File: config.mk
export PLATFORM = ihp-sg13g2
export DESIGN_NAME = mem_port_arbiter
export DESIGN_NICKNAME = d
export VERILOG_FILES = /design/src/rtl/mem_port_arbiter.sv
export SDC_FILE = /design/constraint.sdc
export NUM_CORES = 1
export LEC_CHECK = 0
export BUFFER_PORTS_ARGS = -buffer_cell sg13g2_buf_2
export CORE_MARGIN = 20
export CORE_UTILIZATION = 51
export DETAILED_ROUTE_END_ITERATION = 6
export GPL_ROUTABILITY_DRIVEN = 1
export PLACE_DENSITY = 0.93
export SLEW_MARGIN = 0
export SYNTH_ARGS = -nofsm -noshare
export SYNTH_HDL_FRONTEND = slang
export SYNTH_SLANG_ARGS = --single-unit
File: constraint.sdc
create_clock -name clk -period 1.2 [get_ports clk]
set_input_delay 0.12 -clock clk [delete_from_list [all_inputs] [get_ports clk]]
set_output_delay 0.12 -clock clk [all_outputs]
set_load 0.03 [all_outputs]
File: src/rtl/mem_port_arbiter.sv
// -----------------------------------------------------------------------------
// mem_port_arbiter
//
// Shares one single-port memory between the fetch stage (read-only requester
// "if") and the MEM stage (read/write requester "dc"). Only one transaction is
// outstanding at a time. dc has fixed priority, but a streak counter forces an
// if grant after DC_MAX_CONSEC back-to-back dc grants while fetch is waiting.
// The winning request is latched and replayed to the memory over a
// req/gnt/rvalid handshake. The response is routed back to the owner.
//
// Optional feature (macro MEM_ARB_TIMEOUT_EN):
//   Defined     : a watchdog aborts a transaction after TIMEOUT_CYCLES in
//                 REQ+RESP, sets the sticky err_o and hands the owner a gnt
//                 (if still missing) plus an rvalid with zero data.
//   Not defined : no watchdog, err_o is tied low, the FSM waits forever.
//
// Parameters:
//   WD_SIZE        address/data width
//   DC_MAX_CONSEC  max consecutive dc grants while if_req_i is pending (>=1)
//   TIMEOUT_CYCLES watchdog limit when MEM_ARB_TIMEOUT_EN is defined (>=2)
//
// Ports:
//   clk, reset_n                   clock, synchronous active-low reset
//   if_req_i/if_addr_i             fetch request (held until if_gnt_o)
//   if_gnt_o/if_rvalid_o/if_rdata_o  fetch accept pulse, data pulse, data
//   dc_req_i/dc_we_i/dc_addr_i/dc_wdata_i/dc_keep_i  data request
//   dc_gnt_o/dc_rvalid_o/dc_rdata_o  data accept pulse, load/store ack, data
//   mem_req_o/mem_we_o/mem_addr_o/mem_wdata_o/mem_keep_o  memory request
//   mem_gnt_i/mem_rvalid_i/mem_rdata_i  memory accept, response, read data
//   busy_o                         FSM not idle
//   err_o                          sticky watchdog error
// -----------------------------------------------------------------------------
module mem_port_arbiter #(
  parameter int WD_SIZE        = 32,
  parameter int DC_MAX_CONSEC  = 4,
  parameter int TIMEOUT_CYCLES = 64
) (
  input  logic               clk,
  input  logic               reset_n,
  input  logic               if_req_i,
  input  logic [WD_SIZE-1:0] if_addr_i,
  output logic               if_gnt_o,
  output logic               if_rvalid_o,
  output logic [WD_SIZE-1:0] if_rdata_o,
  input  logic               dc_req_i,
  input  logic               dc_we_i,
  input  logic [WD_SIZE-1:0] dc_addr_i,
  input  logic [WD_SIZE-1:0] dc_wdata_i,
  input  logic [WD_SIZE-1:0] dc_keep_i,
  output logic               dc_gnt_o,
  output logic               dc_rvalid_o,
  output logic [WD_SIZE-1:0] dc_rdata_o,
  output logic               mem_req_o,
  output logic               mem_we_o,
  output logic [WD_SIZE-1:0] mem_addr_o,
  output logic [WD_SIZE-1:0] mem_wdata_o,
  output logic [WD_SIZE-1:0] mem_keep_o,
  input  logic               mem_gnt_i,
  input  logic               mem_rvalid_i,
  input  logic [WD_SIZE-1:0] mem_rdata_i,
  output logic               busy_o,
  output logic               err_o
);

  typedef enum logic [1:0] {IDLE, REQ, RESP} state_e;
  typedef enum logic [1:0] {OWN_NONE, OWN_IF, OWN_DC} owner_e;

  localparam int SW = $clog2(DC_MAX_CONSEC + 1);

  state_e             state_q, state_d;
  owner_e             owner_q, owner_d;
  logic [WD_SIZE-1:0] addr_q, addr_d;
  logic [WD_SIZE-1:0] wdata_q, wdata_d;
  logic [WD_SIZE-1:0] keep_q, keep_d;
  logic               we_q, we_d;
  logic [SW-1:0]      streak_q, streak_d;
  logic               if_rvalid_q, if_rvalid_d;
  logic               dc_rvalid_q, dc_rvalid_d;
  logic [WD_SIZE-1:0] if_rdata_q, if_rdata_d;
  logic [WD_SIZE-1:0] dc_rdata_q, dc_rdata_d;
  logic               err_q, err_d;
  logic               timeout;
  logic               streak_full;
  logic               dc_wins;

`ifdef MEM_ARB_TIMEOUT_EN
  localparam int TW = $clog2(TIMEOUT_CYCLES);

  logic [TW-1:0] timer_q, timer_d;

  // Counts cycles spent in REQ+RESP; IDLE always precedes REQ, so holding it
  // at zero in IDLE clears it on entry to REQ.
  always_comb begin
    timer_d = timer_q;
    if (state_q == IDLE) begin
      timer_d = '0;
    end else begin
      timer_d = timer_q + 1'b1;
    end
  end

  always_ff @(posedge clk) begin
    if (!reset_n) begin
      timer_q <= '0;
    end else begin
      timer_q <= timer_d;
    end
  end

  // Fires in the TIMEOUT_CYCLES-th cycle of the transaction.
  assign timeout = (state_q != IDLE) && (timer_q == TW'(TIMEOUT_CYCLES - 1));
`else
  localparam int unused_timeout_cycles = TIMEOUT_CYCLES;

  assign timeout = 1'b0;
`endif

  assign streak_full = (streak_q == SW'(DC_MAX_CONSEC));
  assign dc_wins     = dc_req_i && !(if_req_i && streak_full);

  // Memory side is driven purely from the latched request so that a stall
  // keeps everything stable regardless of what the requesters do.
  assign mem_req_o   = (state_q == REQ);
  assign mem_we_o    = (state_q == REQ) && we_q;
  assign mem_addr_o  = addr_q;
  assign mem_wdata_o = wdata_q;
  assign mem_keep_o  = keep_q;

  // A timeout while still in REQ also stands in for the missing gnt.
  assign if_gnt_o = (state_q == REQ) && (mem_gnt_i || timeout) && (owner_q == OWN_IF);
  assign dc_gnt_o = (state_q == REQ) && (mem_gnt_i || timeout) && (owner_q == OWN_DC);

  assign if_rvalid_o = if_rvalid_q;
  assign dc_rvalid_o = dc_rvalid_q;
  assign if_rdata_o  = if_rdata_q;
  assign dc_rdata_o  = dc_rdata_q;
  assign busy_o      = (state_q != IDLE);
  assign err_o       = err_q;

  // Next-state logic: arbitration in IDLE, handshake in REQ/RESP, watchdog
  // abort overriding both, and the starvation streak counter.
  always_comb begin
    state_d     = state_q;
    owner_d     = owner_q;
    addr_d      = addr_q;
    wdata_d     = wdata_q;
    keep_d      = keep_q;
    we_d        = we_q;
    streak_d    = streak_q;
    if_rvalid_d = 1'b0;
    dc_rvalid_d = 1'b0;
    if_rdata_d  = if_rdata_q;
    dc_rdata_d  = dc_rdata_q;
    err_d       = err_q;

    case (state_q)
      IDLE: begin
        if (!if_req_i) begin
          streak_d = '0;
        end
        if (dc_wins) begin
          owner_d = OWN_DC;
          addr_d  = dc_addr_i;
          wdata_d = dc_wdata_i;
          keep_d  = dc_keep_i;
          we_d    = dc_we_i;
          state_d = REQ;
        end else if (if_req_i) begin
          owner_d = OWN_IF;
          addr_d  = if_addr_i;
          wdata_d = '0;
          keep_d  = '1;
          we_d    = 1'b0;
          state_d = REQ;
        end
      end
      REQ: begin
        if (mem_gnt_i) begin
          state_d = RESP;
        end
      end
      RESP: begin
        if (mem_rvalid_i) begin
          if (owner_q == OWN_IF) begin
            if_rvalid_d = 1'b1;
            if_rdata_d  = mem_rdata_i;
          end else if (owner_q == OWN_DC) begin
            dc_rvalid_d = 1'b1;
            dc_rdata_d  = mem_rdata_i;
          end
          owner_d = OWN_NONE;
          state_d = IDLE;
        end
      end
      default: begin
        state_d = IDLE;
      end
    endcase

    // A real response in the same cycle as the timeout still wins.
    if (timeout && !((state_q == RESP) && mem_rvalid_i)) begin
      err_d = 1'b1;
      if (owner_q == OWN_IF) begin
        if_rvalid_d = 1'b1;
        if_rdata_d  = '0;
      end else if (owner_q == OWN_DC) begin
        dc_rvalid_d = 1'b1;
        dc_rdata_d  = '0;
      end
      owner_d = OWN_NONE;
      state_d = IDLE;
    end

    // Streak follows the actual grant pulses, not the arbitration decision.
    if (dc_gnt_o && if_req_i && !streak_full) begin
      streak_d = streak_q + 1'b1;
    end
    if (if_gnt_o) begin
      streak_d = '0;
    end
  end

  always_ff @(posedge clk) begin
    if (!reset_n) begin
      state_q     <= IDLE;
      owner_q     <= OWN_NONE;
      addr_q      <= '0;
      wdata_q     <= '0;
      keep_q      <= '0;
      we_q        <= 1'b0;
      streak_q    <= '0;
      if_rvalid_q <= 1'b0;
      dc_rvalid_q <= 1'b0;
      if_rdata_q  <= '0;
      dc_rdata_q  <= '0;
      err_q       <= 1'b0;
    end else begin
      state_q     <= state_d;
      owner_q     <= owner_d;
      addr_q      <= addr_d;
      wdata_q     <= wdata_d;
      keep_q      <= keep_d;
      we_q        <= we_d;
      streak_q    <= streak_d;
      if_rvalid_q <= if_rvalid_d;
      dc_rvalid_q <= dc_rvalid_d;
      if_rdata_q  <= if_rdata_d;
      dc_rdata_q  <= dc_rdata_d;
      err_q       <= err_d;
    end
  end

endmodule

Word-level counts from Yosys, hierarchy flattened
Index checks and enable logic that the tools add are counted.
{"block": "word_totals", "register_bits": 170, "inputBits": 167, "output_inout_bits": 168, "wordCells": 69}
{"block": "classes", "n_addsub": 1, "n_eq_ne": 9, "muxes": 20, "bitwise_logic": 4, "reduce_logical": 24}
{"cell": "2-to-1 mux 32 bit", "count": 6}
{"cell": "AND reduction 3 bit", "count": 4}
{"cell": "2-to-1 mux 2 bit", "count": 5}
{"cell": "2-to-1 mux 3 bit", "count": 3}
{"cell": "logical AND 1 bit", "count": 8}
{"cell": "nonzero test 2 bit", "count": 4}
{"cell": "one-hot mux 2 bit (3 select lines)", "count": 1}
{"cell": "equality test 2 x 1 -> 1 bit (second input constant)", "count": 2}
{"cell": "equality test 2 bit (second input constant)", "count": 2}
{"cell": "2-to-1 mux 1 bit", "count": 4}
{"cell": "inequality test 2 x 1 -> 1 bit (second input constant)", "count": 2}
{"cell": "inverter 1 bit", "count": 4}
{"cell": "one-hot mux 2 bit (2 select lines)", "count": 1}
{"cell": "AND reduction 2 bit", "count": 2}
{"cell": "AND reduction 4 bit", "count": 1}
{"cell": "OR reduction 4 bit", "count": 1}
{"cell": "adder 3 x 1 -> 3 bit (second input constant)", "count": 1}
{"cell": "equality test 3 bit (second input constant)", "count": 1}
{"cell": "inequality test 3 bit (second input constant)", "count": 1}
{"cell": "zero test 1 bit", "count": 2}
{"cell": "zero test 2 bit", "count": 1}
{"cell": "inequality test 2 bit (second input constant)", "count": 1}
{"cell": "OR reduction 2 bit", "count": 1}

Logic depth before layout (Yosys ltp)
Gate-level depths: netlist (run 1).
{"block": "logic_depth", "depth_word": 7, "mapped_depth": 8, "ltp_nobuf": 4}

Worst setup path after synthesis (run 1)
OpenSTA, ideal clock, no wires.
{"block": "synth_path", "path_type": "reg-to-reg", "start": "reg streak_q[0]", "end": "reg addr_q[25] (netlist: mem_addr_o[25])", "setup_time_ns": 0.124, "arrival_time_ns": 0.824, "t_required_ns": 1.076, "slack_ns": 0.252, "path_stages_with_launch": 8, "path_buffers": 3, "period_less_slack_ns": 0.948, "path_cell_list": "dfrbpq_1 buf_4 nor2b_2 a21oi_2 buf_8 buf_4 mux2_1 a21oi_1"}
{"block": "synth_via", "elab_chain_cells": 6, "elab_cells_between_ends": 7, "cone_classes": "eq/ne (1); mux (1); reduce/logical (5)"}
{"item": "start: declaration", "line": "76", "text": "logic [SW-1:0] streak_q, streak_d;"}
{"item": "start signal: assignment", "line": "244", "text": "streak_q <= streak_d;"}
{"item": "equality test 3 bit (*)", "line": "118", "text": "assign streak_full = (streak_q == SW'(DC_MAX_CONSEC));"}
{"item": "logical AND 1 bit (*)", "line": "119", "text": "assign dc_wins = dc_req_i && !(if_req_i && streak_full);"}
{"item": "zero test 1 bit (*)", "line": "119"}
{"item": "logical AND 1 bit (*)", "line": "119"}
{"item": "nonzero test 2 bit (no line)"}
{"item": "AND reduction 2 bit (no line)"}
{"item": "end signal: assignment", "line": "240", "text": "addr_q <= addr_d;"}
{"item": "end: declaration", "line": "72", "text": "logic [WD_SIZE-1:0] addr_q, addr_d;"}
Every way passes the cells marked *; elsewhere a longest branch is shown, timed or not.
A chain may end at the register's enable or synchronous reset.

Final worst setup path (run 1)
{"block": "layout_path", "start": "reg streak_q[2]", "end": "reg addr_q[7] (netlist: mem_addr_o[7])"}
Same word-level chain as after synthesis.

==> results of run 1 <==
-- critical path, cell delays in order (launching register included) --
cell,delay [ps]
dfrbpq_1,200
nor2b_2,110
a21oi_2,110
buf_2,130
buf_2,140
mux2_1,190
a21oi_1,160
-- worst paths after layout --
path,startpoint,end,slack (ps),depth (start not counted)
min,if_addr_i[1],mem_addr_o[1],10,4
max reg2reg,streak_q[2],mem_addr_o[7],-0.9,6
max,streak_q[2],mem_addr_o[7],-0.9,6
min reg2reg,we_q,we_q,300,2
-- state kept, by name (all words and copies together) (netlist names) --
name	cells
dc_rdata_o	32
if_rdata_o	32
mem_addr_o	32
mem_keep_o	32
mem_wdata_o	32
streak_q	3
owner_q	2
state_q	2
dc_rvalid_o	1
if_rvalid_o	1
we_q	1
-- layout make-up --
cell class | count | area, um^2 | share of cell area
Multi-Input combinational cell | 533 | 5530 | 0.239
Inverter | 69 | 376 | 0.0163
Clock inverter | 10 | 54.4 | 0.00236
Sequential cell | 170 | 8340 | 0.361
Clock buffer | 49 | 1500 | 0.0651
Timing Repair Buffer | 574 | 6060 | 0.262
Tie cell | 171 | 1240 | 0.0537
-- routing by layer --
layer	vias to the layer above	track usage
Metal5	-	0
Metal4	16	0.0520
Metal3	920	0.203
Metal2	4702	0.407
Metal1	4263	-
-- synth_stat cells, types with 3 or more instances --
| cell | count | area share |
|---|---|---|
| or2_1 | 3 | 0.0018 |
| nor3_1 | 36 | 0.021 |
| and2_1 | 4 | 0.0024 |
| nand3b_1 | 3 | 0.0025 |
| inv_1 | 69 | 0.025 |
| a21oi_2 | 61 | 0.058 |
| buf_8 | 15 | 0.023 |
| nand2b_1 | 3 | 0.0018 |
| buf_2 | 22 | 0.013 |
| nand3_1 | 33 | 0.020 |
| a22oi_1 | 3 | 0.0021 |
| mux2_1 | 32 | 0.038 |
| buf_1 | 27 | 0.013 |
| nor2_1 | 38 | 0.018 |
| dfrbpq_1 | 170 | 0.55 |
| nand2_2 | 61 | 0.044 |
| nor2_2 | 3 | 0.0021 |
| o21ai_1 | 131 | 0.078 |
| a21oi_1 | 73 | 0.044 |
| nand2_1 | 38 | 0.018 |
| buf_4 | 15 | 0.014 |
-- repair_timing --
item	4_1_cts	5_1_grt
gates resized for setup	15	24
endpoints found under the hold margin	132	0
pin swaps	1	7
setup buffers	5	7
hold buffers	101	0
setup endpoints to repair	4	72
-- kinds of logic (layout without fill, tap and decap cells) --
family | count (synthesis) | count (layout) | share of synthesized area
AO/OA/AOI/OAI | 270 | 270 | 0.184
XOR/XNOR | 1 | 1 | 0.000954
buffers and inverters | 149 | 702 | 0.0912
flip-flops | 170 | 170 | 0.547
multiplexers | 32 | 32 | 0.0382
other | 2 | 171 | 0.000954
AND/OR/NAND/NOR | 230 | 230 | 0.138
-- power groups by stage --
stage	clock network [mW]	logic, mW	registers [mW]
4_1_cts	5.91	1.87	8.17
5_1_grt	6.32	2.15	8.21
6_report	6.09	2.05	8.20
3_3_place_gp	0	1.57	8.20
3_5_place_dp	0	1.61	8.22
2_1_floorplan	0	0.705	8.47
==> results by group, run 1 <==
Drt
  – Routed via count: 9901
  – Routed length per placed instance: 35.9 um
  – Starting DRT DRC Count: 1156
  – Drt drc: 0
  – Routed vias/inst: 6.28
  – WL Metal3: 21.3 mm
  – Metal4 WL: 8.78 mm
  – Total Wirelength: 56.5 mm
  – Top sig layer: Metal5
  – Drt pass-1 iters: 5
  – DRT Metal2 WL: 26.4 mm
  – Antenna-violating nets left: 0

Final layout
  – Ant diodes: 0
  – Share of post-route cells with drive strength above 1: 0.365
  – Post-route cell area: 23100 um^2
  – Final-stage net count: 1735
  – Filler cells: 914
  – Finished Layout Cells: 1576
  – Most common cell after layout, fill and taps aside: buf_2
  – Commonest non-fill, non-tap cells in the layout: buf_2, tiehi, dfrbpq_1, o21ai_1, dlygate4sd3_1
  – Final core utilization: 0.806
  – Layout area overhead: 51.8%

Timing
  – Final setup vio count: 1
  – Final Hold Viols: 0
  – Hold slack: 12.6 ps
  – Setup tns final: -0.883 ps
  – Fin crit share: 1.00
  – Max-fanout violation count: 1
  – Max Transition Viols Final: 0
  – Headroom to the max-slew limit: 0.901
  – Worst-Margin Slew: 248 ps
  – Setup ws final: -0.883 ps
  – Skew final: 14.2 ps
  – Peak Freq: 833 MHz
  – RSZ-0062 raised after global routing: true
  – Final min period: 1200 ps

Setup path
  – WP data required: 1420 ps
  – CP Class: reg2reg
  – Worst Setup Start Kind: register
  – Worst Setup End Kind: register
  – WP data arrival: 1420 ps
  – Worst-path fanout max: 5

CTS
  – CTS sink cnt: 170
  – Clk Latency, worst-skew pair: 380 ps
  – H-Tree Depth: 5
  – Cts bufs inserted: 49
  – Reg clk slew, reported paths: 30 ps
  – CTS tree: built
  – Worst-case clock buffer depth: 3
  – Root buf cell: buf_8

Floorplanning
  – DIE AREA: 45300 um^2
  – Ports: 335
  – Rows: 44
  – Starting density of the core: 0.531
  – Taps Inserted: 0
  – Core box area: 28700 um^2
  – Width of the die: 213 um
  – Die H: 213 um

Yosys
  – Synth warnings: 1
  – Syn Inst Count: 854
  – Avg Cell Area, Syn: 17.8 um^2
  – Main synth FF type: dfrbpq_1
  – Synth cell types: 31
  – Post-synthesis sequential area ratio: 0.547
  – Yosys reg bits: 170
  – Synth Cell Area: 15200 um^2

Global route
  – Vias in the first global route: 9219
  – Gr ovfl total: 0
  – First-pass GRT wire length: 77.2 mm
  – Initial antenna violation count: 0
  – Largest net degree at the start of global routing: 17
  – GRT Resource Usage Total: 0.158

Power
  – Flop pwr share: 0.502
  – Total power: 16.3 mW
  – Logic pwr share: 0.125
  – Clk pwr share: 0.373
  – Sw Pwr: 3.49 mW
  – Int Pwr: 12.8 mW
  – Leak: 596 nW
  – Switching share of power: 0.214
  – Peak VDD IR: 12.9 mV
  – Pwr dens: 707 nW/um^2

Placed design
  – Area after DPL: 19600 um^2
  – # placed instances: 1405
  – RD Place Congestion: 0.633
  – HPWL Detailed: 33.4 mm
  – Port buffer count: 333
  – Setup WS pre-CTS: 5.26 ps

Worst hold path
  – Worst min path class: in2reg

Status
  – Violated checks: fanout limit, setup timing
  – Status: complete, but fails checks

Job
  – Max_cap viols: 0
Note: power is estimated with default switching activity, not from simulation.
==> inputs of run 2 (changes only) <==
--- a/config.mk
+++ b/config.mk
@@ -5,13 +5,14 @@
 export SDC_FILE = /design/constraint.sdc
 export NUM_CORES = 1
 export LEC_CHECK = 0
+export ABC_AREA = 1
 export BUFFER_PORTS_ARGS = -buffer_cell sg13g2_buf_2
 export CORE_MARGIN = 20
-export CORE_UTILIZATION = 51
+export CORE_UTILIZATION = 50
 export DETAILED_ROUTE_END_ITERATION = 6
 export GPL_ROUTABILITY_DRIVEN = 1
 export PLACE_DENSITY = 0.93
-export SLEW_MARGIN = 0
+export SLEW_MARGIN = 30
 export SYNTH_ARGS = -nofsm -noshare
 export SYNTH_HDL_FRONTEND = slang
 export SYNTH_SLANG_ARGS = --single-unit
==> run 2 against run 1 <==
Count of clock-buffer cells in the layout stayed put. Final area fell by 1.2%. Die area decreased by 5.3%. Via count is 3.1% higher. Worst hold slack improved by 15 ps. Combinational power grew 3%. The flow still finishes with violations (fanout limit, setup timing). Total power grew 0.91%. Cell count increased by 0.82%. Routed wire length up 6.9%.
==> results by group, run 2 <==
Drt
  – Starting DRT DRC Count: 1338
  – Total Wirelength: 60.5 mm
  – Routed length per placed instance: 38.0 um
  – Drt pass-1 iters: 5
  – Top sig layer: Metal5
  – DRT Metal2 WL: 26.9 mm
  – Metal4 WL: 11.6 mm
  – Routed vias/inst: 6.43
  – Routed via count: 10200
  – Drt drc: 0
  – WL Metal3: 21.8 mm
  – Antenna-violating nets left: 0

Yosys
  – Synth area leader: dfrbpq_1
  – Yosys reg bits: 170
  – Synth Cell Area: 14000 um^2
  – Avg Cell Area, Syn: 17.2 um^2
  – Largest cells by area after synthesis: dfrbpq_1, a21oi_1, o21ai_1, inv_1, nand2_1
  – Post-synthesis sequential area ratio: 0.597
  – Synth cell types: 26
  – Synth warnings: 1
  – Top cells by count, synth: dfrbpq_1, a21oi_1, o21ai_1
  – Syn Inst Count: 809
  – Most common cell in the netlist: dfrbpq_1
  – Top-area cell type share of the netlist area: 0.597
  – Main synth FF type: dfrbpq_1

CTS
  – CTS sink cnt: 170
  – Reg clk slew, reported paths: 30 ps
  – Root buf cell: buf_8
  – Clk Latency, worst-skew pair: 380 ps
  – CTS tree: built
  – Cts bufs inserted: 49
  – H-Tree Depth: 5
  – Worst-case clock buffer depth: 3

Timing
  – Hold slack: 27.9 ps
  – Skew final: 12.7 ps
  – Headroom to the max-slew limit: 0.897
  – Peak Freq: 828 MHz
  – Fin crit share: 1.01
  – Worst-Margin Slew: 258 ps
  – Final setup vio count: 1
  – Max Transition Viols Final: 0
  – Setup ws final: -8.08 ps
  – Final min period: 1210 ps
  – Max-fanout violation count: 1
  – Final Hold Viols: 0
  – RSZ-0062 raised after global routing: true

Power
  – Pwr dens: 722 nW/um^2
  – Peak VDD IR: 9.24 mV
  – Leak: 521 nW

Setup path
  – CP Class: reg2out
  – WP data arrival: 1090 ps
  – Worst path slowest cell: dfrbpq_2
  – Flop-to-flop setup slack: 10 ps
  – Worst Setup Start Kind: register
  – Worst-path fanout max: 4
  – Crit path top cell by count: buf_8
  – CP max stage delay: 200 ps
  – Worst Setup End Kind: primary output
  – WP buf/inv: 3
  – R2r endpoint: state_q[1]
  – Crit path max-delay family: buffers and inverters
  – Crit path cell chain: buf_8 -> nand3_1 -> buf_1 -> nor2b_2 -> buf_8
  – R2r startpoint: state_q[0]
  – WP data required: 1080 ps
  – Worst reg2reg path depth: 11

Final layout
  – Most common cell after layout, fill and taps aside: buf_2
  – Layout area overhead: 63.6%
  – Commonest non-fill, non-tap cells in the layout: buf_2, tiehi, dfrbpq_1, a21oi_1, dlygate4sd3_1
  – Ant diodes: 0
  – Filler cells: 804
  – Final-stage net count: 1748
  – Multi-input logic area: 4250 um^2
  – Final core utilization: 0.843
  – Register Area: 8330 um^2
  – Share of post-route cells with drive strength above 1: 0.303

Global route
  – GRT Resource Usage Total: 0.182
  – Initial antenna violation count: 0
  – Vias in the first global route: 9594
  – Gr ovfl total: 0
  – First-pass GRT wire length: 83.3 mm
  – Largest net degree at the start of global routing: 17

Floorplanning
  – Ports: 335
  – Taps Inserted: 0
  – Die H: 207 um
  – Starting density of the core: 0.515
  – Width of the die: 207 um
  – DIE AREA: 42900 um^2
  – Core box area: 27100 um^2
  – Rows: 43

Job
  – Max_cap viols: 0

Status
  – Status: complete, but fails checks
  – Violated checks: fanout limit, setup timing

Worst hold path
  – Worst min path class: in2reg
  – Worst Hold Endpoint: mem_addr_o[4]
  – Hold depth: 3
  – Startpoint of the worst hold path: if_addr_i[4]

Placed design
  – HPWL Detailed: 31.3 mm
  – RD Place Congestion: 0.632
  – Port buffer count: 333
-- run 2: changes by cell type in the layout (fill, tap and decap cells not counted), sizes merged, moves of 3 or more --
cell and delta:
nor3 -34, nand3 +6, inv +41, mux2 -32, buf -16, nand2 -32
and2 -4, nor2 -29, or2 -3, dlygate4sd3 +62, a21oi +63
-- run 2: timing repair --
action / in CTS / in global routing
gates cloned: 0 / 0
gates resized for setup: 3 / 36
setup endpoints to repair: 3 / 115
setup buffers: 9 / 4
pin swaps: 1 / 7
hold buffers: 163 / 0
endpoints found under the hold margin: 161 / 0
-- run 2: per-stage QoR --
stage               setup TNS, ps  instance area, um^2  worst slack (ps)  instances  power, mW
floorplan                       0                15200               188        978       9.14
global placement                0                18400              29.4       1356       9.72
detailed placement          -23.2                18400             -7.89       1356       9.77
CTS                             0                22700              1.62       1586       16.0
global route                 -232                22800             -91.4       1589       16.8
finish                      -8.08                22800             -8.08       1589       16.5
-- run 2: final cells by class --
cell class              count  share of cell area
flip-flops and latches    170               0.365
repair buffers            620               0.300
multi-input cells         459               0.186
clock buffers              49              0.0659
tie cells                 171              0.0544
inverters                 110              0.0263
clock inverters            10             0.00238
-- run 2: worst max path at each step --
stage                 from  slack, ps  depth (start not counted)              end
2_1_floorplan  streak_q[0]        190                          9   mem_keep_o[10]
3_3_place_gp      if_req_i         30                          9  mem_wdata_o[25]
3_5_place_dp      if_req_i         -8                          9  mem_wdata_o[14]
4_1_cts         state_q[1]          2                          7   mem_keep_o[20]
5_1_grt         state_q[0]        -90                          8   dc_rdata_o[14]
6_report        state_q[0]         -8                          5         dc_gnt_o
-- run 2: metal layers --
layer	up-vias	GRT usage
Metal4	42	0.0831
Metal1	4215	-
Metal3	1108	0.222
Metal2	4845	0.461
Metal5	-	0
-- run 2: kinds of logic after synthesis --
kind of cell    count (synthesis)  synth area share
other cells                     2           0.00104
flops                         170             0.597
simple gates                  129            0.0758
buf+inv                       178            0.0996
compound gates                330             0.227
-- run 2: where the power goes --
group          internal [mW]  switching (mW)
Combinational          0.856            1.26
Clock                   3.99            2.15
Sequential              8.07           0.164
Total                   12.9            3.57
-- run 2: worst register-to-register path: cells and delay by family (launching register included) --
kind,cells,stage delay (ps)
compound gates,1,80
buf+inv,9,670
flops,1,200
simple gates,1,110
